File: src/rtl/dp_tap_pkg.sv
// Shared types and constants for the dp_tap debug TAP controller.
// IDCODE support is enabled with the DP_TAP_IDCODE_EN macro.
package dp_tap_pkg;

  typedef enum logic [3:0] {
    EX2_DR = 4'h0,
    EX1_DR = 4'h1,
    SH_DR  = 4'h2,
    PA_DR  = 4'h3,
    SEL_IR = 4'h4,
    UPD_DR = 4'h5,
    CAP_DR = 4'h6,
    SEL_DR = 4'h7,
    EX2_IR = 4'h8,
    EX1_IR = 4'h9,
    SH_IR  = 4'hA,
    PA_IR  = 4'hB,
    RTI    = 4'hC,
    UPD_IR = 4'hD,
    CAP_IR = 4'hE,
    TLR    = 4'hF
  } tap_state_t;

  localparam logic [3:0]  EXTEST    = 4'b0000;
  localparam logic [3:0]  SAMPLE    = 4'b0001;
  localparam logic [3:0]  IDCODE    = 4'b0010;
  localparam logic [3:0]  BYPASS    = 4'b1111;
  localparam logic [31:0] DP_IDCODE = 32'h0BA0_1477;

  // IEEE 1149.1 state transition on a tck rising edge.
  function automatic tap_state_t tap_next(input tap_state_t cur, input logic tms);
    tap_state_t nxt;
    case (cur)
      TLR:     nxt = tms ? TLR    : RTI;
      RTI:     nxt = tms ? SEL_DR : RTI;
      SEL_DR:  nxt = tms ? SEL_IR : CAP_DR;
      CAP_DR:  nxt = tms ? EX1_DR : SH_DR;
      SH_DR:   nxt = tms ? EX1_DR : SH_DR;
      EX1_DR:  nxt = tms ? UPD_DR : PA_DR;
      PA_DR:   nxt = tms ? EX2_DR : PA_DR;
      EX2_DR:  nxt = tms ? UPD_DR : SH_DR;
      UPD_DR:  nxt = tms ? SEL_DR : RTI;
      SEL_IR:  nxt = tms ? TLR    : CAP_IR;
      CAP_IR:  nxt = tms ? EX1_IR : SH_IR;
      SH_IR:   nxt = tms ? EX1_IR : SH_IR;
      EX1_IR:  nxt = tms ? UPD_IR : PA_IR;
      PA_IR:   nxt = tms ? EX2_IR : PA_IR;
      EX2_IR:  nxt = tms ? UPD_IR : SH_IR;
      UPD_IR:  nxt = tms ? SEL_DR : RTI;
      default: nxt = TLR;
    endcase
    return nxt;
  endfunction

endpackage

File: src/rtl/dp_tap_sync.sv
// Oversampling front end: synchronizes tck/tms/tdi into iclk and
// produces one-iclk tck edge pulses with the matching tms/tdi samples.
module dp_tap_sync
  import dp_tap_pkg::*;
#(
  parameter int sync_stages = 2
) (
  input  logic iclk,
  input  logic iresetn,
  input  logic tck,
  input  logic tms,
  input  logic tdi,
  output logic tck_rise,
  output logic tck_fall,
  output logic tms_s,
  output logic tdi_s
);

  logic [sync_stages-1:0] tck_sync;
  logic [sync_stages-1:0] tms_sync;
  logic [sync_stages-1:0] tdi_sync;
  logic                   tck_prev;

  // Synchronizer chains, edge detect and aligned tms/tdi samples.
  always_ff @(posedge iclk or negedge iresetn) begin
    if (!iresetn) begin
      tck_sync <= {sync_stages{1'b0}};
      tms_sync <= {sync_stages{1'b0}};
      tdi_sync <= {sync_stages{1'b0}};
      tck_prev <= 1'b0;
      tck_rise <= 1'b0;
      tck_fall <= 1'b0;
      tms_s    <= 1'b0;
      tdi_s    <= 1'b0;
    end else begin
      tck_sync <= {tck_sync[sync_stages-2:0], tck};
      tms_sync <= {tms_sync[sync_stages-2:0], tms};
      tdi_sync <= {tdi_sync[sync_stages-2:0], tdi};
      tck_prev <= tck_sync[sync_stages-1];
      tck_rise <= tck_sync[sync_stages-1] & ~tck_prev;
      tck_fall <= ~tck_sync[sync_stages-1] & tck_prev;
      tms_s    <= tms_sync[sync_stages-1];
      tdi_s    <= tdi_sync[sync_stages-1];
    end
  end

endmodule

File: src/rtl/dp_tap_ctrl.sv
// JTAG TAP controller driving the debug boundary scan chain from iclk.
// Define DP_TAP_IDCODE_EN to add the 32-bit IDCODE data register.
module dp_tap_ctrl
  import dp_tap_pkg::*;
#(
  parameter int ir_width    = 4,
  parameter int sync_stages = 2
) (
  input  logic                iclk,
  input  logic                iresetn,
  input  logic                tck,
  input  logic                tms,
  input  logic                tdi,
  output logic                tdo,
  output logic                tdo_en,
  output logic                bsr_sdi,
  input  logic                bsr_sdo,
  output logic                mode,
  output logic                shift_dr,
  output logic                clk_dr,
  output logic                update_dr,
  output logic [3:0]          tap_state,
  output logic [ir_width-1:0] ir_out
);

  localparam logic [ir_width-1:0] IR_EXTEST  = {ir_width{1'b0}};
  localparam logic [ir_width-1:0] IR_SAMPLE  = ir_width'(SAMPLE);
  localparam logic [ir_width-1:0] IR_CAPTURE = ir_width'(2'b01);
`ifdef DP_TAP_IDCODE_EN
  localparam logic [ir_width-1:0] IR_IDCODE  = ir_width'(IDCODE);
  localparam logic [ir_width-1:0] IR_RESET   = IR_IDCODE;
`else
  localparam logic [ir_width-1:0] IR_BYPASS  = {ir_width{1'b1}};
  localparam logic [ir_width-1:0] IR_RESET   = IR_BYPASS;
`endif

  logic                tck_rise;
  logic                tck_fall;
  logic                tms_s;
  logic                tdi_s;
  tap_state_t          state;
  tap_state_t          next_state;
  logic [ir_width-1:0] ir_shift;
  logic                bypass_reg;
  logic                bsr_sel;
  logic                id_sel;
  logic                id_lsb;
  logic                dr_lsb;

  dp_tap_sync #(
    .sync_stages(sync_stages)
  ) u_sync (
    .iclk    (iclk),
    .iresetn (iresetn),
    .tck     (tck),
    .tms     (tms),
    .tdi     (tdi),
    .tck_rise(tck_rise),
    .tck_fall(tck_fall),
    .tms_s   (tms_s),
    .tdi_s   (tdi_s)
  );

`ifdef DP_TAP_IDCODE_EN
  logic [31:0] id_shift;

  // IDCODE data register: capture the constant, shift LSB first.
  always_ff @(posedge iclk or negedge iresetn) begin
    if (!iresetn) begin
      id_shift <= 32'h0000_0000;
    end else if (tck_rise && (state == CAP_DR)) begin
      id_shift <= DP_IDCODE;
    end else if (tck_rise && (state == SH_DR)) begin
      id_shift <= {tdi_s, id_shift[31:1]};
    end
  end

  assign id_sel = (ir_out == IR_IDCODE);
  assign id_lsb = id_shift[0];
`else
  assign id_sel = 1'b0;
  assign id_lsb = 1'b0;
`endif

  // Next-state and data register selection.
  always_comb begin
    next_state = tap_next(state, tms_s);
    bsr_sel    = (ir_out == IR_EXTEST) || (ir_out == IR_SAMPLE);
    if (bsr_sel) begin
      dr_lsb = bsr_sdo;
    end else if (id_sel) begin
      dr_lsb = id_lsb;
    end else begin
      dr_lsb = bypass_reg;
    end
  end

  // TAP FSM, IR/bypass registers and all registered outputs.
  // Capture/shift happen on tck rise; shift_dr, updates and tdo on tck fall,
  // so shift_dr is still low at the capture clk_dr pulse.
  always_ff @(posedge iclk or negedge iresetn) begin
    if (!iresetn) begin
      state      <= TLR;
      ir_shift   <= {ir_width{1'b0}};
      ir_out     <= IR_RESET;
      bypass_reg <= 1'b0;
      mode       <= 1'b0;
      shift_dr   <= 1'b0;
      clk_dr     <= 1'b0;
      update_dr  <= 1'b0;
      tdo        <= 1'b0;
      tdo_en     <= 1'b0;
      bsr_sdi    <= 1'b0;
    end else begin
      clk_dr    <= 1'b0;
      update_dr <= 1'b0;
      bsr_sdi   <= tdi_s;
      if (tck_rise) begin
        state <= next_state;
        case (state)
          CAP_IR: ir_shift <= IR_CAPTURE;
          SH_IR:  ir_shift <= {tdi_s, ir_shift[ir_width-1:1]};
          CAP_DR: begin
            bypass_reg <= 1'b0;
            clk_dr     <= bsr_sel;
          end
          SH_DR: begin
            bypass_reg <= tdi_s;
            clk_dr     <= bsr_sel;
          end
          default: ;
        endcase
        if (next_state == TLR) begin
          ir_out <= IR_RESET;
          mode   <= 1'b0;
        end
      end else if (tck_fall) begin
        shift_dr <= (state == SH_DR) && bsr_sel;
        case (state)
          UPD_IR: begin
            ir_out <= ir_shift;
            mode   <= (ir_shift == IR_EXTEST);
          end
          UPD_DR:  update_dr <= bsr_sel;
          default: ;
        endcase
        if (state == SH_IR) begin
          tdo    <= ir_shift[0];
          tdo_en <= 1'b1;
        end else if (state == SH_DR) begin
          tdo    <= dr_lsb;
          tdo_en <= 1'b1;
        end else begin
          tdo    <= 1'b0;
          tdo_en <= 1'b0;
        end
      end
    end
  end

  assign tap_state = state;

endmodule

File: config.mk
export PLATFORM = ihp-sg13g2
export DESIGN_NAME = dp_tap_ctrl
export DESIGN_NICKNAME = d
export VERILOG_FILES = /design/src/rtl/dp_tap_pkg.sv /design/src/rtl/dp_tap_sync.sv /design/src/rtl/dp_tap_ctrl.sv
export SDC_FILE = /design/constraint.sdc
export NUM_CORES = 1
export LEC_CHECK = 0
export BUFFER_PORTS_ARGS = -buffer_cell sg13g2_buf_2
export CAP_MARGIN = 40
export CORE_UTILIZATION = 55
export CTS_CLUSTER_DIAMETER = 200
export CTS_CLUSTER_SIZE = 6
export DETAILED_ROUTE_END_ITERATION = 10
export HOLD_SLACK_MARGIN = 0.08
export PLACE_DENSITY = 0.8
export SYNTH_ARGS = -nofsm -noshare
export SYNTH_HDL_FRONTEND = slang
export SYNTH_SLANG_ARGS = --single-unit
File: constraint.sdc
create_clock -name iclk -period 1.2 [get_ports iclk]
set_clock_uncertainty 0.15 [all_clocks]
set_input_delay 0.24 -clock iclk [delete_from_list [all_inputs] [get_ports iclk]]
set_output_delay 0.24 -clock iclk [all_outputs]
set_load 0.02 [all_outputs]
File: ihp-sg13g2_excerpts/config.mk
# Excerpt of ihp-sg13g2/config.mk
# The design's config.mk overrides what is set with ?=.
export DONT_USE_CELLS += \
sg13g2_lgcp_1 \
sg13g2_sighold \
sg13g2_slgcp_1 \
sg13g2_dfrbp_2
export MIN_ROUTING_LAYER    ?= Metal2
export MAX_ROUTING_LAYER    ?= Metal5
File: ihp-sg13g2_excerpts/tech.lef
# Excerpt of ihp-sg13g2/lef/sg13g2_tech.lef
LAYER Metal2
  TYPE ROUTING ;
  DIRECTION VERTICAL ;
  PITCH 0.48 ;
  WIDTH 0.20 ;
END Metal2
LAYER Metal3
  TYPE ROUTING ;
  DIRECTION HORIZONTAL ;
  PITCH 0.42 ;
  WIDTH 0.20 ;
END Metal3
LAYER Metal4
  TYPE ROUTING ;
  DIRECTION VERTICAL ;
  PITCH 0.48 ;
  WIDTH 0.20 ;
END Metal4
LAYER Metal5
  TYPE ROUTING ;
  DIRECTION HORIZONTAL ;
  PITCH 0.42 ;
  WIDTH 0.20 ;
END Metal5
# Excerpt of ihp-sg13g2/lef/sg13g2_stdcell.lef
SITE CoreSite
  CLASS CORE ;
  SIZE 0.48 BY 3.78 ;
END CoreSite
File: ihp-sg13g2_excerpts/setRC.tcl
# Excerpt of ihp-sg13g2/setRC.tcl
# Resistance in kohm and capacitance in pF, per um of wire. Final timing uses extracted values instead.
set_layer_rc -layer Metal2 -resistance 2.53519E-03 -capacitance 1.69121E-04
set_layer_rc -layer Metal3 -resistance 1.54329E-03 -capacitance 1.82832E-04
set_layer_rc -layer Metal4 -resistance 6.31424E-04 -capacitance 1.66454E-04
set_layer_rc -layer Metal5 -resistance 6.84051E-04 -capacitance 8.57431E-05
set_wire_rc -signal -resistance 2.07259E-03 -capacitance 1.73072E-04
set_wire_rc -clock -resistance 2.48603E-03 -capacitance 1.44812E-04
File: ihp-sg13g2_excerpts/cells.lib
/* Parts of the Liberty data used for synthesis and timing (excerpt, values as in the source).
   Cells: for some kinds of gate, the type with the most instances after synthesis of run 1. Some
   cells of the worst setup path after layout of run 1 are included. Some of that path's arcs have
   their delay table, in full. Everything else is left out. */
/* ihp-sg13g2/lib/sg13g2_stdcell_typ_1p20V_25C.lib */
library (sg13g2_stdcell_typ_1p20V_25C) {
  delay_model : table_lookup;
  capacitive_load_unit (1,pf);
  leakage_power_unit : "1pW";
  time_unit : "1ns";
  voltage_unit : "1V";
  nom_temperature : 25;
  nom_voltage : 1.2;
  operating_conditions (sg13g2_stdcell_typ_1p20V_25C) {
    process : 1;
    temperature : 25;
    voltage : 1.2;
  }
  lu_table_template (TIMING_DELAY_7x7ds1) {
    variable_1 : input_net_transition;
    variable_2 : total_output_net_capacitance;
  }
  cell (sg13g2_buf_2) {
    area : 9.072;
    pin (X) {
      direction : "output";
      function : "A";
      timing () {
        related_pin : "A";
        timing_sense : positive_unate;
        timing_type : combinational;
        cell_rise (TIMING_DELAY_7x7ds1) {
          index_1 ("0.0186, 0.0966, 0.174, 0.3294, 0.6408, 1.263, 2.5074");
          index_2 ("0.001, 0.0468, 0.078, 0.1296, 0.216, 0.36, 0.6");
          values ( \
            "0.0560683, 0.126202, 0.169967, 0.241918, 0.362315, 0.562233, 0.895548", \
            "0.0935084, 0.164723, 0.20844, 0.280341, 0.400506, 0.601202, 0.934418", \
            "0.117733, 0.190429, 0.234213, 0.306203, 0.42641, 0.626761, 0.960431", \
            "0.152792, 0.229717, 0.272788, 0.344359, 0.46425, 0.664215, 0.997503", \
            "0.200937, 0.287749, 0.330368, 0.401223, 0.520785, 0.719891, 1.05289", \
            "0.26609, 0.368462, 0.411913, 0.48229, 0.601108, 0.800279, 1.13212", \
            "0.354724, 0.48041, 0.528316, 0.600564, 0.719995, 0.917843, 1.24889" \
          );
        }
      }
    }
    pin (A) {
      direction : "input";
      capacitance : 0.00261926;
    }
  }
  cell (sg13g2_dfrbpq_1) {
    area : 48.9888;
    cell_leakage_power : 510.516;
    pin (Q) {
      direction : "output";
      function : "IQ";
    }
    pin (CLK) {
      direction : "input";
      capacitance : 0.00276968;
    }
    pin (D) {
      direction : "input";
      capacitance : 0.00141962;
    }
    pin (RESET_B) {
      direction : "input";
      capacitance : 0.00508666;
    }
    ff (IQ,IQN) {
      clear : "RESET_B'";
      clocked_on : "CLK";
      next_state : "D";
    }
  }
  cell (sg13g2_dfrbpq_2) {
    area : 50.8032;
    pin (Q) {
      direction : "output";
      function : "IQ";
      timing () {
        related_pin : "CLK";
        timing_sense : non_unate;
        timing_type : rising_edge;
        cell_rise (TIMING_DELAY_7x7ds1) {
          index_1 ("0.0186, 0.0966, 0.174, 0.3294, 0.6408, 1.263, 2.5074");
          index_2 ("0.001, 0.0468, 0.078, 0.1296, 0.216, 0.36, 0.6");
          values ( \
            "0.167479, 0.239245, 0.282804, 0.354412, 0.474129, 0.673521, 1.006", \
            "0.205028, 0.276785, 0.320311, 0.392013, 0.511729, 0.711206, 1.04357", \
            "0.230715, 0.302456, 0.345941, 0.417511, 0.537241, 0.736556, 1.0695", \
            "0.269105, 0.340814, 0.384362, 0.455974, 0.575667, 0.774967, 1.10725", \
            "0.3243, 0.396061, 0.439583, 0.511148, 0.630938, 0.830225, 1.16242", \
            "0.400433, 0.47233, 0.515871, 0.587529, 0.707205, 0.906748, 1.23883", \
            "0.502744, 0.575123, 0.618683, 0.690349, 0.810033, 1.00941, 1.34157" \
          );
        }
      }
    }
    pin (CLK) {
      direction : "input";
      capacitance : 0.00277906;
    }
    pin (D) {
      direction : "input";
      capacitance : 0.00142328;
    }
    pin (RESET_B) {
      direction : "input";
      capacitance : 0.00513072;
    }
    ff (IQ,IQN) {
      clear : "RESET_B'";
      clocked_on : "CLK";
      next_state : "D";
    }
  }
  cell (sg13g2_inv_1) {
    area : 5.4432;
    cell_leakage_power : 63.0032;
    pin (Y) {
      direction : "output";
      function : "!(A)";
    }
    pin (A) {
      direction : "input";
      capacitance : 0.00286745;
    }
  }
  cell (sg13g2_inv_2) {
    area : 7.2576;
    pin (Y) {
      direction : "output";
      function : "!(A)";
      timing () {
        related_pin : "A";
        timing_sense : negative_unate;
        timing_type : combinational;
        cell_fall (TIMING_DELAY_7x7ds1) {
          index_1 ("0.0186, 0.0966, 0.174, 0.3294, 0.6408, 1.263, 2.5074");
          index_2 ("0.001, 0.0468, 0.078, 0.1296, 0.216, 0.36, 0.6");
          values ( \
            "0.0173028, 0.0716669, 0.106156, 0.163123, 0.258475, 0.417396, 0.68226", \
            "0.0342181, 0.117249, 0.15504, 0.213225, 0.308645, 0.46743, 0.732307", \
            "0.0429622, 0.15119, 0.195612, 0.259395, 0.357625, 0.516723, 0.781222", \
            "0.0539328, 0.201876, 0.259013, 0.336465, 0.4471, 0.613105, 0.878538", \
            "0.0687964, 0.27678, 0.354385, 0.456963, 0.594909, 0.787725, 1.07158", \
            "0.0883517, 0.380479, 0.491683, 0.632519, 0.819937, 1.06572, 1.40555", \
            "0.113438, 0.515765, 0.676644, 0.88139, 1.14059, 1.48104, 1.92428" \
          );
        }
      }
    }
    pin (A) {
      direction : "input";
      capacitance : 0.00567488;
    }
  }
  cell (sg13g2_nand3_1) {
    area : 9.072;
    cell_leakage_power : 87.1848;
    pin (Y) {
      direction : "output";
      function : "!(A*B*C)";
    }
    pin (A) {
      direction : "input";
      capacitance : 0.00287977;
    }
    pin (B) {
      direction : "input";
      capacitance : 0.00300949;
    }
    pin (C) {
      direction : "input";
      capacitance : 0.00297917;
    }
  }
  cell (sg13g2_o21ai_1) {
    area : 9.072;
    cell_leakage_power : 126.64;
    pin (Y) {
      direction : "output";
      function : "!((A1+A2)*B1)";
    }
    pin (A1) {
      direction : "input";
      capacitance : 0.00337155;
    }
    pin (A2) {
      direction : "input";
      capacitance : 0.0033406;
    }
    pin (B1) {
      direction : "input";
      capacitance : 0.00320963;
    }
  }
  cell (sg13g2_or2_1) {
    area : 9.072;
    cell_leakage_power : 114.895;
    pin (X) {
      direction : "output";
      function : "(A+B)";
    }
    pin (A) {
      direction : "input";
      capacitance : 0.00246875;
    }
    pin (B) {
      direction : "input";
      capacitance : 0.00229712;
    }
  }
}
Use of the excerpt's cells after synthesis of run 1:

Instances and area
* dfrbpq_1: count 31, area 1518.7 sq um
* o21ai_1: count 19, area 172.4 sq um
* nand3_1: count 11, area 99.8 sq um
* inv_1: count 11, area 59.9 sq um
* or2_1: count 6, area 54.4 sq um
* inv_2: count 1, area 7.3 sq um
* other types (20): count 44, area 475.4 sq um
* all cells: count 123, area 2387.8 sq um

Slew, load and delay along the final worst setup path of run 1:

With extracted wires. A load is pins plus wire; the timer also models wire resistance, so a delay can differ from the table's value at that load.

* kind: register to output
* clock arrival at the launching flip-flop: 0.2322 ns

Arc by arc
* dfrbpq_2: arc CLK to Q, edge in and out rise to rise, wire delay to the input 0.0000 ns, input transition 0.0537 ns, fanout 8, load 0.0377 pF, arc delay 0.2413 ns
* buf_2: arc A to X, edge in and out rise to rise, wire delay to the input 0.0006 ns, input transition 0.0869 ns, fanout 3, load 0.0156 pF, arc delay 0.1115 ns
* inv_2: arc A to Y, edge in and out rise to fall, wire delay to the input 0.0001 ns, input transition 0.0441 ns, fanout 4, load 0.0211 pF, arc delay 0.0505 ns
* buf_2: arc A to X, edge in and out fall to fall, wire delay to the input 0.0004 ns, input transition 0.0418 ns, fanout 1, load 0.0232 pF, arc delay 0.1017 ns

* data arrival time: 0.7386 ns
* required time: 0.8100 ns
* slack: 0.0714 ns

==> reports/summary.md, run 1 <==
## Status
- run status: complete, no violations

## Critical path
- cell repeated most along the worst path: sg13g2_buf_2
- highest fanout seen on the critical path: 8
- Data arrival, critical path: 0.74 ns
- Worst Setup End Kind: output port
- critical path, cell by cell: buf_2 -> inv_2 -> buf_2
- kind of start point of the critical path: flop
- worst reg2reg path startpoint: tap_state[2]
- critical path's top delay family: buffers and inverters
- longest individual stage delay on the worst path: 0.24 ns
- origin of the worst setup path: tap_state[3]
- WP data required: 0.81 ns
- Buf+Inv Stages, Crit Path: 3
- slowest library cell on the worst path: sg13g2_dfrbpq_2
- critical setup path kind: flop to output port

## Floorplanning
- starting density of the core: 0.569
- placeable core region: 4190 um^2
- floorplan die width: 101 um
- number of tap instances: 0
- count of pins on the block boundary: 21
- Rows: 17
- die area: 10,200 um^2
- Die H: 101 um

## Placed design
- post-detail-place hpwl: 2900 um
- dpl cell area: 2580 um^2
- Place WS: 0.0354 ns
- quantity of I/O buffers inserted on ports: 20
- global placement routability congestion: 0.469

## Logic synthesis
- post-synth cell types: 26
- most frequently used flop master after synthesis: sg13g2_dfrbpq_1
- most instantiated cells after synthesis: sg13g2_dfrbpq_1, sg13g2_o21ai_1, sg13g2_inv_1, sg13g2_nand3_1, sg13g2_nand2_1
- Synthesis Warnings: 1
- average size of a mapped cell: 19.4 um^2
- leading cell types by total area after synthesis: sg13g2_dfrbpq_1, sg13g2_o21ai_1, sg13g2_nand3_1
- number of storage elements in the synthesis netlist: 31
- nets in the synthesized netlist: 129
- sequential cell area fraction in the yosys report: 0.636
- most frequent cell after synthesis: sg13g2_dfrbpq_1
- post-synth design cell area: 2390 um^2
- instance count of the mapped netlist: 123
- share of the synthesized area in the top cell type: 0.636
- top cell type by total area after synthesis: sg13g2_dfrbpq_1

## Drt
- DRT Pass-1 Iters: 4
- iteration-0 DRC count of the detailed router: 118
- Metal3 wire length: 1600 um
- post-DR wirelength/cell: 23.3 um
- number of routed nets with antenna violations: 0
- DRC: 0
- total vias in the final route: 1,016
- detailed-routing wirelength on Metal2: 2300 um
- routed length on Metal4: 95 um
- Total Wirelength: 3990 um
- top layer in use: Metal4
- average vias per placed instance: 5.94

## Clock network
- cts bufs inserted: 9
- maximum number of buffers from clock root to sink: 2
- CTS H-tree depth: 3
- clock sink total: 31
- Clock transition at path regs: 0.05 ns
- Clock Root Buffer: sg13g2_buf_2
- CTS tree: built
- Clock Latency Late Sink: 0.23 ns

## STA
- max-fanout violation count: 0
- remaining max-slew budget at the tightest pin: 0.902
- final hold violations: 0
- final setup slack of the worst path: 0.0714 ns
- Total Neg Setup Slack: 0 ns
- pins over their slew limit: 0
- final-report setup violation count: 0
- shortest clock period the worst path allows after layout: 1.13 ns
- setup repair after global routing missed its margin: no
- final period utilization: 0.941
- slew at the pin closest to its max-slew limit: 0.245 ns
- Highest Clock Rate: 0.886 GHz

## Final layout
- total number of nets in the final design: 178
- final design instance area without fill: 2850 um^2
- layout cell share with drive strength beyond 1: 0.246
- area of combinational cells with multiple inputs: 728 um^2
- number of diodes: 0
- area used by sequential logic in the layout: 1530 um^2
- Syn-to-layout area delta: 19.5%
- FILL cells: 206

## Worst hold path
- beginning of the worst hold path: u_sync.tdi_s
- class of the most critical hold timing path: flop to flop

## Power
- P per Cell Area: 989 nW/um^2
- static leakage: 99.4 nW
- VDD IR max: 12,800 uV

## GRT
- number of global-route vias before repair: 1,063
- final global-route overflow total: 0
- global-route wire length before repair: 6620 um
- number of antenna violations at the first check in global routing: 0
- largest net degree at the start of global routing: 9
- overall routing resource usage: 0.0602

## Flow run
- count of maximum capacitance violations: 0

==> per-layer routing <==
metal / GRT usage / up-vias
Metal5: 0 / -
Metal4: 0 / 0
Metal3: 0.0826 / 18
Metal2: 0.171 / 460
Metal1: - / 538
==> through the flow <==
stage	cells	hold WS [ns]	utilization	total power [mW]
floorplan	123	0.0336	-	2.21
global placement	150	0.0353	0.616	2.37
detailed placement	150	0.0369	0.616	2.41
CTS	168	0.0825	0.669	2.79
finish	171	0.0796	0.680	2.82
global route	171	0.0999	0.680	2.96
==> final timing paths <==
check	cells after the start	slack [ns]	end
max in group asynchronous	3	0.16	tdo
min in group asynchronous	2	0.44	ir_shift[1]
worst min register to register	0	0.08	bsr_sdi
worst max register to register	5	0.09	ir_out[3]
worst min-delay path	0	0.08	bsr_sdi
worst max-delay path	3	0.07	tap_state[3]
==> power by group <==
part           internal (mW)  switching (mW)
clock network          0.149           0.216
registers               1.66           0.135
logic                  0.285           0.376
total                   2.09           0.727
==> cell type report <==
cell class / count / share of cell area
clock buffers: 9 / 0.0286
clock inverters: 1 / 0.00191
inverters: 12 / 0.0242
multi-input cells: 75 / 0.255
flip-flops and latches: 31 / 0.535
repair buffers: 43 / 0.155
==> placed cells by master (no fill, tap or decap) <==
cell / count
sg13g2_dfrbpq_2: 4
sg13g2_nand3_1: 11
sg13g2_or3_1: 1
sg13g2_nand3b_1: 3
sg13g2_nand4_1: 1
sg13g2_mux2_1: 1
sg13g2_nand2_2: 1
sg13g2_nor3_1: 4
sg13g2_a21o_1: 3
sg13g2_buf_2: 32
sg13g2_a221oi_1: 1
sg13g2_nor3_2: 1
sg13g2_nor2_1: 3
sg13g2_dlygate4sd3_1: 9
sg13g2_inv_1: 11
sg13g2_o21ai_1: 19
sg13g2_nor2b_1: 2
sg13g2_or4_1: 2
sg13g2_or2_1: 6
sg13g2_buf_1: 10
sg13g2_buf_4: 1
sg13g2_nand2b_1: 2
sg13g2_dfrbpq_1: 27
sg13g2_a21oi_1: 3
sg13g2_nand2b_2: 1
sg13g2_inv_2: 2
sg13g2_nor4_1: 1
sg13g2_nand2_1: 9
==> kinds of logic (layout without fill, tap and decap cells) <==
logic type / count (synthesis) / after routing / synth area share
AO/OA/AOI/OAI: 26 / 26 / 0.106
multiplexers: 1 / 1 / 0.00760
AND/OR/NAND/NOR: 48 / 48 / 0.191
flip-flops: 31 / 31 / 0.636
buffers and inverters: 17 / 65 / 0.0593
==> what timing repair did <==
action	in CTS	in global routing
hold buffers	8	1
gates resized for setup	2	7
setup buffers	0	2
cloned	0	0
endpoints found under the hold margin	8	2
endpoints found under the setup margin	1	10
Power figures use the tool's default switching activity.
==> run 2, diff against run 1 <==
Settings changed: RECOVER_POWER set to 100, REMOVE_ABC_BUFFERS set to 1.
==> run 2 against run 1 <==
Combinational power fell by 3.3%; critical path depth is 2 higher; clock power about the same; sequential power barely moved; critical endpoint is now mode; largest cell class unchanged; largest power group unchanged.
==> reports/summary.md, run 2 (synthesis results as in run 1) <==
## Clock network
- cts bufs inserted: 9, unchanged
- clock sink total: 31, unchanged
- Clock Root Buffer: sg13g2_buf_2
- CTS tree: built
- Clock transition at path regs: 0.05 ns, about the same
- Clock Latency Late Sink: 0.23 ns, about the same
- maximum number of buffers from clock root to sink: 2, unchanged
- CTS H-tree depth: 3, unchanged

## STA
- max-fanout violation count: 0, unchanged
- remaining max-slew budget at the tightest pin: 0.893, -0.00913
- Total Neg Setup Slack: 0 ns, unchanged
- final hold violations: 0, unchanged
- final period utilization: 0.937, -0.00398
- pins over their slew limit: 0, unchanged
- setup repair after global routing missed its margin: no
- Highest Clock Rate: 0.890 GHz, +0.43%
- shortest clock period the worst path allows after layout: 1.12 ns, -0.00478 ns
- final-report setup violation count: 0, unchanged
- slew at the pin closest to its max-slew limit: 0.268 ns, +0.0229 ns

## Placed design
- global placement routability congestion: 0.499, +6.4%
- post-detail-place hpwl: 2880 um, -0.76%
- dpl cell area: 2580 um^2, -0.28%
- dpl cells: 149, -0.67%
- quantity of I/O buffers inserted on ports: 20, unchanged

## Critical path
- Data arrival, critical path: 1.08 ns, +0.34 ns
- Worst Setup End Kind: flop
- WP data required: 1.16 ns, +0.35 ns
- critical setup path kind: flop to flop
- highest fanout seen on the critical path: 8, unchanged
- r2r worst-path depth: 5, unchanged
- kind of start point of the critical path: flop

## Flow run
- count of maximum capacitance violations: 0, unchanged

## Drt
- detailed-routing wirelength on Metal2: 2250 um, -2.0%
- total vias in the final route: 1,051, +3.4%
- Metal3 wire length: 1520 um, -4.8%
- iteration-0 DRC count of the detailed router: 73, -38%
- number of routed nets with antenna violations: 0, unchanged
- routed length on Metal4: 70 um, -26%
- Total Wirelength: 3840 um, -3.7%
- post-DR wirelength/cell: 22.5 um, -3.7%
- DRC: 0, unchanged
- DRT Pass-1 Iters: 4, unchanged
- average vias per placed instance: 6.15, +3.4%

## Final layout
- FILL cells: 200, -2.9%
- fin cells: 171, unchanged
- Syn-to-layout area delta: 17.8%
- most frequent cells in the layout: sg13g2_dfrbpq_1, sg13g2_buf_1, sg13g2_o21ai_1, sg13g2_buf_2, sg13g2_inv_1
- layout cell share with drive strength beyond 1: 0.135, -0.111
- final design instance area without fill: 2810 um^2, -1.4%
- most common library cell in the layout ignoring fill and taps: sg13g2_dfrbpq_1
- total number of nets in the final design: 178, unchanged
- number of diodes: 0, unchanged

## Worst hold path
- Hold Path Stages: 0, unchanged
- class of the most critical hold timing path: flop to flop

## Power
- VDD IR max: 4370 uV, -66%
- P per Cell Area: 985 nW/um^2, -0.33%
- static leakage: 103 nW, +3.6%

## Floorplanning
- placeable core region: 4190 um^2, unchanged
- starting density of the core: 0.569, unchanged
- count of pins on the block boundary: 21, unchanged
- die area: 10,200 um^2, unchanged
- number of tap instances: 0, unchanged
- Die H: 101 um, unchanged
- Rows: 17, unchanged
- floorplan die width: 101 um, unchanged

## Status
- run status: complete, no violations

## GRT
- largest net degree at the start of global routing: 9, unchanged
- overall routing resource usage: 0.0572, -0.00302
- number of antenna violations at the first check in global routing: 0, unchanged
- final global-route overflow total: 0, unchanged
- global-route wire length before repair: 6400 um, -3.3%
- number of global-route vias before repair: 1,030, -3.1%

==> run 2: cell types whose count changed in the layout (fill, tap and decap cells not counted) <==
| cell | delta |
|---|---|
| sg13g2_buf_1 | +15 |
| sg13g2_buf_2 | -14 |
| sg13g2_dfrbpq_1 | +2 |
| sg13g2_dfrbpq_2 | -2 |
| sg13g2_inv_1 | +2 |
| sg13g2_inv_2 | -2 |
| sg13g2_buf_4 | -1 |
==> run 2: worst max-delay path: stages, from the launching register on <==
cell	delay, ns
sg13g2_dfrbpq_2	0.20
sg13g2_buf_1	0.09
sg13g2_nand2b_1	0.10
sg13g2_or4_1	0.23
sg13g2_buf_2	0.13
sg13g2_o21ai_1	0.10
==> run 2: per-layer routing <==
layer,GRT usage,part of all wire
Metal3,0.0795,0.40
Metal4,0,0.018
Metal5,0,0
Metal2,0.161,0.59
==> run 2: path summary, 6_finish.rpt <==
path | start | end | slack (ns)
max reg2reg | tap_state[1] | mode | 0.08
min | u_sync.tck_sync[1] | u_sync.tck_prev | 0.08
min reg2reg | u_sync.tck_sync[1] | u_sync.tck_prev | 0.08
max in group asynchronous | iresetn | update_dr | 0.10
min in group asynchronous | iresetn | u_sync.tdi_sync[1] | 0.51
max | tap_state[1] | mode | 0.08
==> run 2: layout make-up <==
class	count	area, um^2	area share
sequential	31	1520	0.541
multi-input combinational	75	728	0.259
timing repair buffer	43	410	0.146
clock buffer	9	81.6	0.0290
inverter	12	65.3	0.0232
clock inverter	1	5.44	0.00194
==> run 2: timing repair <==
item,in CTS,in global routing
setup endpoints to repair,1,5
hold endpoints to repair,8,4
setup buffers,0,3
hold buffers,8,1
gates resized for setup,2,1
==> run 2: power breakdown <==
part	internal (mW)	switching [mW]	total, mW
combinational	0.258	0.381	0.639
clock	0.149	0.218	0.367
sequential	1.65	0.114	1.77
total	2.06	0.713	2.77
==> run 2: metrics by stage <==
stage	power, mW	hold slack, ns	setup WS (ns)	util
floorplan	2.13	0.0336	0.116	-
global placement	2.37	0.0365	0.125	0.614
detailed placement	2.40	0.0360	0.0973	0.614
CTS	2.78	0.0842	0.0400	0.667
global route	2.90	0.105	0.0252	0.670
finish	2.77	0.0836	0.0762	0.670
==> run 3, diff against run 2 <==
Settings changed: ABC_AREA set to 1, CORE_MARGIN set to 24.
Clock period 1.2 ns to 1.15 ns, I/O delays scaled along.
==> run 3 against run 2 <==
Sequential share of layout area is 8.5 points lower; the flow now finishes with violations (negative setup slack); flip-flop and latch count unchanged; cell count rose by 37%; design area is 19% higher; critical path type unchanged; via count grew 28%.
==> reports/summary.md, run 3 <==
## Drt
- detailed-routing wirelength on Metal2: 2800 um, +24%
- Metal3 wire length: 2090 um, +37%
- total vias in the final route: 1,343, +28%
- DRC: 0, unchanged
- number of routed nets with antenna violations: 0, unchanged
- DRT Pass-1 Iters: 4, unchanged
- iteration-0 DRC count of the detailed router: 138, +89%
- average vias per placed instance: 5.74, -6.6%
- top layer in use: Metal4
- post-DR wirelength/cell: 22.4 um, -0.21%
- routed length on Metal4: 356 um, +410%
- Total Wirelength: 5250 um, +37%

## STA
- Highest Clock Rate: 0.748 GHz, -16%
- final hold violations: 0, unchanged
- final-report setup violation count: 6, +6
- final period utilization: 1.16, +0.225
- shortest clock period the worst path allows after layout: 1.34 ns, +0.212 ns
- final setup slack of the worst path: -0.186 ns, -0.262 ns
- remaining max-slew budget at the tightest pin: 0.909, +0.0156
- pins over their slew limit: 0, unchanged
- slew at the pin closest to its max-slew limit: 0.229 ns, -0.0391 ns
- max-fanout violation count: 0, unchanged
- setup repair after global routing missed its margin: yes

## Critical path
- setup slack of the worst register-to-register path: -0.19 ns, -0.26 ns
- kind of start point of the critical path: flop
- Worst Setup End Kind: flop
- worst reg2reg path startpoint: tap_state[1]
- critical setup path kind: flop to flop
- worst reg2reg endpoint: ir_out[0]
- termination of the worst setup path: ir_out[0]
- Data arrival, critical path: 1.30 ns, +0.22 ns
- r2r worst-path depth: 9, +4
- highest fanout seen on the critical path: 6, -2
- origin of the worst setup path: tap_state[1]
- WP data required: 1.11 ns, -0.05 ns

## Logic synthesis
- most instantiated cells after synthesis: sg13g2_dfrbpq_1, sg13g2_nand2_1, sg13g2_inv_1, sg13g2_nor2_1, sg13g2_nand3_1
- sequential cell area fraction in the yosys report: 0.615, -0.0206
- top cell type by total area after synthesis: sg13g2_dfrbpq_1
- number of storage elements in the synthesis netlist: 31, unchanged
- most frequently used flop master after synthesis: sg13g2_dfrbpq_1
- average size of a mapped cell: 16.7 um^2, -14%
- leading cell types by total area after synthesis: sg13g2_dfrbpq_1, sg13g2_nand2_1, sg13g2_nand3_1
- most frequent cell after synthesis: sg13g2_dfrbpq_1
- instance count of the mapped netlist: 148, +20%
- post-synth design cell area: 2470 um^2, +3.3%
- post-synth cell types: 19, -27%
- share of the synthesized area in the top cell type: 0.615, -0.0206
- Synthesis Warnings: 1, unchanged

## Status
- failing checks: negative setup slack
- run status: finished with violations

## Clock network
- clock sink total: 31, unchanged
- Clock transition at path regs: 0.05 ns, about the same
- Clock Root Buffer: sg13g2_buf_2
- maximum number of buffers from clock root to sink: 2, unchanged
- CTS H-tree depth: 3, unchanged
- CTS tree: built
- cts bufs inserted: 9, unchanged
- Clock Latency Late Sink: 0.22 ns, about the same

## Power
- P per Cell Area: 921 nW/um^2, -6.6%
- overall power: 3.08 mW, +11%
- static leakage: 83.7 nW, -19%
- VDD IR max: 10,200 uV, +130%

## GRT
- number of antenna violations at the first check in global routing: 0, unchanged
- final global-route overflow total: 0, unchanged
- overall routing resource usage: 0.0558, -0.00137
- largest net degree at the start of global routing: 9, unchanged
- number of global-route vias before repair: 1,265, +23%
- global-route wire length before repair: 7800 um, +22%

## Final layout
- area of combinational cells with multiple inputs: 884 um^2, +21%
- total number of nets in the final design: 241, +35%
- FILL cells: 176, -12%
- layout cell share with drive strength beyond 1: 0.256, +0.122
- area used by sequential logic in the layout: 1530 um^2, +0.24%
- most common library cell in the layout ignoring fill and taps: sg13g2_buf_1
- number of diodes: 0, unchanged
- Syn-to-layout area delta: 35.4%
- final core occ: 0.780, +0.109
- most frequent cells in the layout: sg13g2_buf_1, sg13g2_dfrbpq_1, sg13g2_buf_2, sg13g2_nand2_1, sg13g2_inv_1

## Floorplanning
- floorplan die width: 115 um, +14%
- count of pins on the block boundary: 21, unchanged
- Rows: 17, unchanged
- die area: 13,200 um^2, +30%
- number of tap instances: 0, unchanged
- placeable core region: 4290 um^2, +2.2%
- Die H: 115 um, +14%
- starting density of the core: 0.576, +0.00634

## Worst hold path
- Hold Path Stages: 0, unchanged
- class of the most critical hold timing path: flop to flop

## Flow run
- count of maximum capacitance violations: 0, unchanged

## Placed design
- quantity of I/O buffers inserted on ports: 20, unchanged
- post-detail-place hpwl: 3600 um, +25%
- global placement routability congestion: 0.481, -3.7%

## run 3: cell count changes in the layout (fill, tap and decap cells not counted), moves of 6 or more
| cell | delta |
|---|---|
| sg13g2_nor2_2 | +6 |
| sg13g2_o21ai_1 | -7 |
| sg13g2_buf_1 | +21 |
| sg13g2_or2_1 | -6 |
| sg13g2_buf_2 | +9 |
| sg13g2_nand2_2 | +8 |
| sg13g2_nand2_1 | +11 |
| sg13g2_nor2_1 | +8 |
## run 3: area by class of cell
class,instances,area share
Sequential cell,31,0.457
Multi-Input combinational cell,96,0.264
Timing Repair Buffer,77,0.216
Inverter,20,0.0375
Clock buffer,9,0.0244
Clock inverter,1,0.00163
## run 3: kinds of logic (layout without fill, tap and decap cells)
group / Yosys count / after routing / synth area share
compound gates: 21 / 21 / 0.0772
buf+inv: 21 / 107 / 0.0544
flops: 31 / 31 / 0.615
simple gates: 75 / 75 / 0.253
## run 3: worst max-delay path: stages, from the launching register on
cell	delay, ns
sg13g2_dfrbpq_2	0.24
sg13g2_inv_4	0.04
sg13g2_nor2_2	0.08
sg13g2_nand3_1	0.16
sg13g2_o21ai_1	0.14
sg13g2_nor2_1	0.09
sg13g2_nand3_1	0.07
sg13g2_buf_4	0.12
sg13g2_nand3_1	0.08
sg13g2_nand2_1	0.04
## run 3: worst min-delay path by stage
stage                            start                  to  slack (ns)
floorplan           u_sync.tck_sync[0]  u_sync.tck_sync[1]        0.03
global placement    u_sync.tdi_sync[1]        u_sync.tdi_s        0.04
detailed placement  u_sync.tdi_sync[0]  u_sync.tdi_sync[1]        0.04
CTS                            iresetn          bypass_reg        0.09
global route              u_sync.tdi_s             bsr_sdi        0.11
finish                    u_sync.tdi_s             bsr_sdi        0.09
## run 3: where the power goes
| group | switching [mW] | internal, mW |
|---|---|---|
| combinational | 0.510 | 0.383 |
| sequential | 0.0988 | 1.71 |
| clock | 0.220 | 0.155 |
| total | 0.829 | 2.25 |
## run 3: metrics by stage
| stage | hold WS (ns) | setup TNS [ns] | cell area (um^2) | instances | setup slack, ns |
|---|---|---|---|---|---|
| final | 0.0897 | -0.907 | 3340 | 234 | -0.186 |
| after global routing | 0.109 | -1.55 | 3340 | 234 | -0.233 |
| after CTS | 0.0900 | -0.685 | 3200 | 227 | -0.0990 |
| after detailed placement | 0.0366 | -1.00 | 2940 | 206 | -0.133 |
| after global placement | 0.0358 | -0.632 | 2940 | 206 | -0.119 |
| after floorplan | 0.0336 | -0.511 | 2450 | 147 | -0.0968 |
## run 3: timing repair
action / in CTS / in global routing
hold endpoints to repair: 9 / 0
endpoints found under the setup margin: 12 / 16
pin swaps: 4 / 9
gates resized for setup: 6 / 23
hold buffers: 9 / 0
setup buffers: 2 / 8
## run 3: metal layers
layer	vias up	GRT usage
Metal5	-	0
Metal3	62	0.0774
Metal2	602	0.148
Metal4	0	0.00778
Metal1	679	-
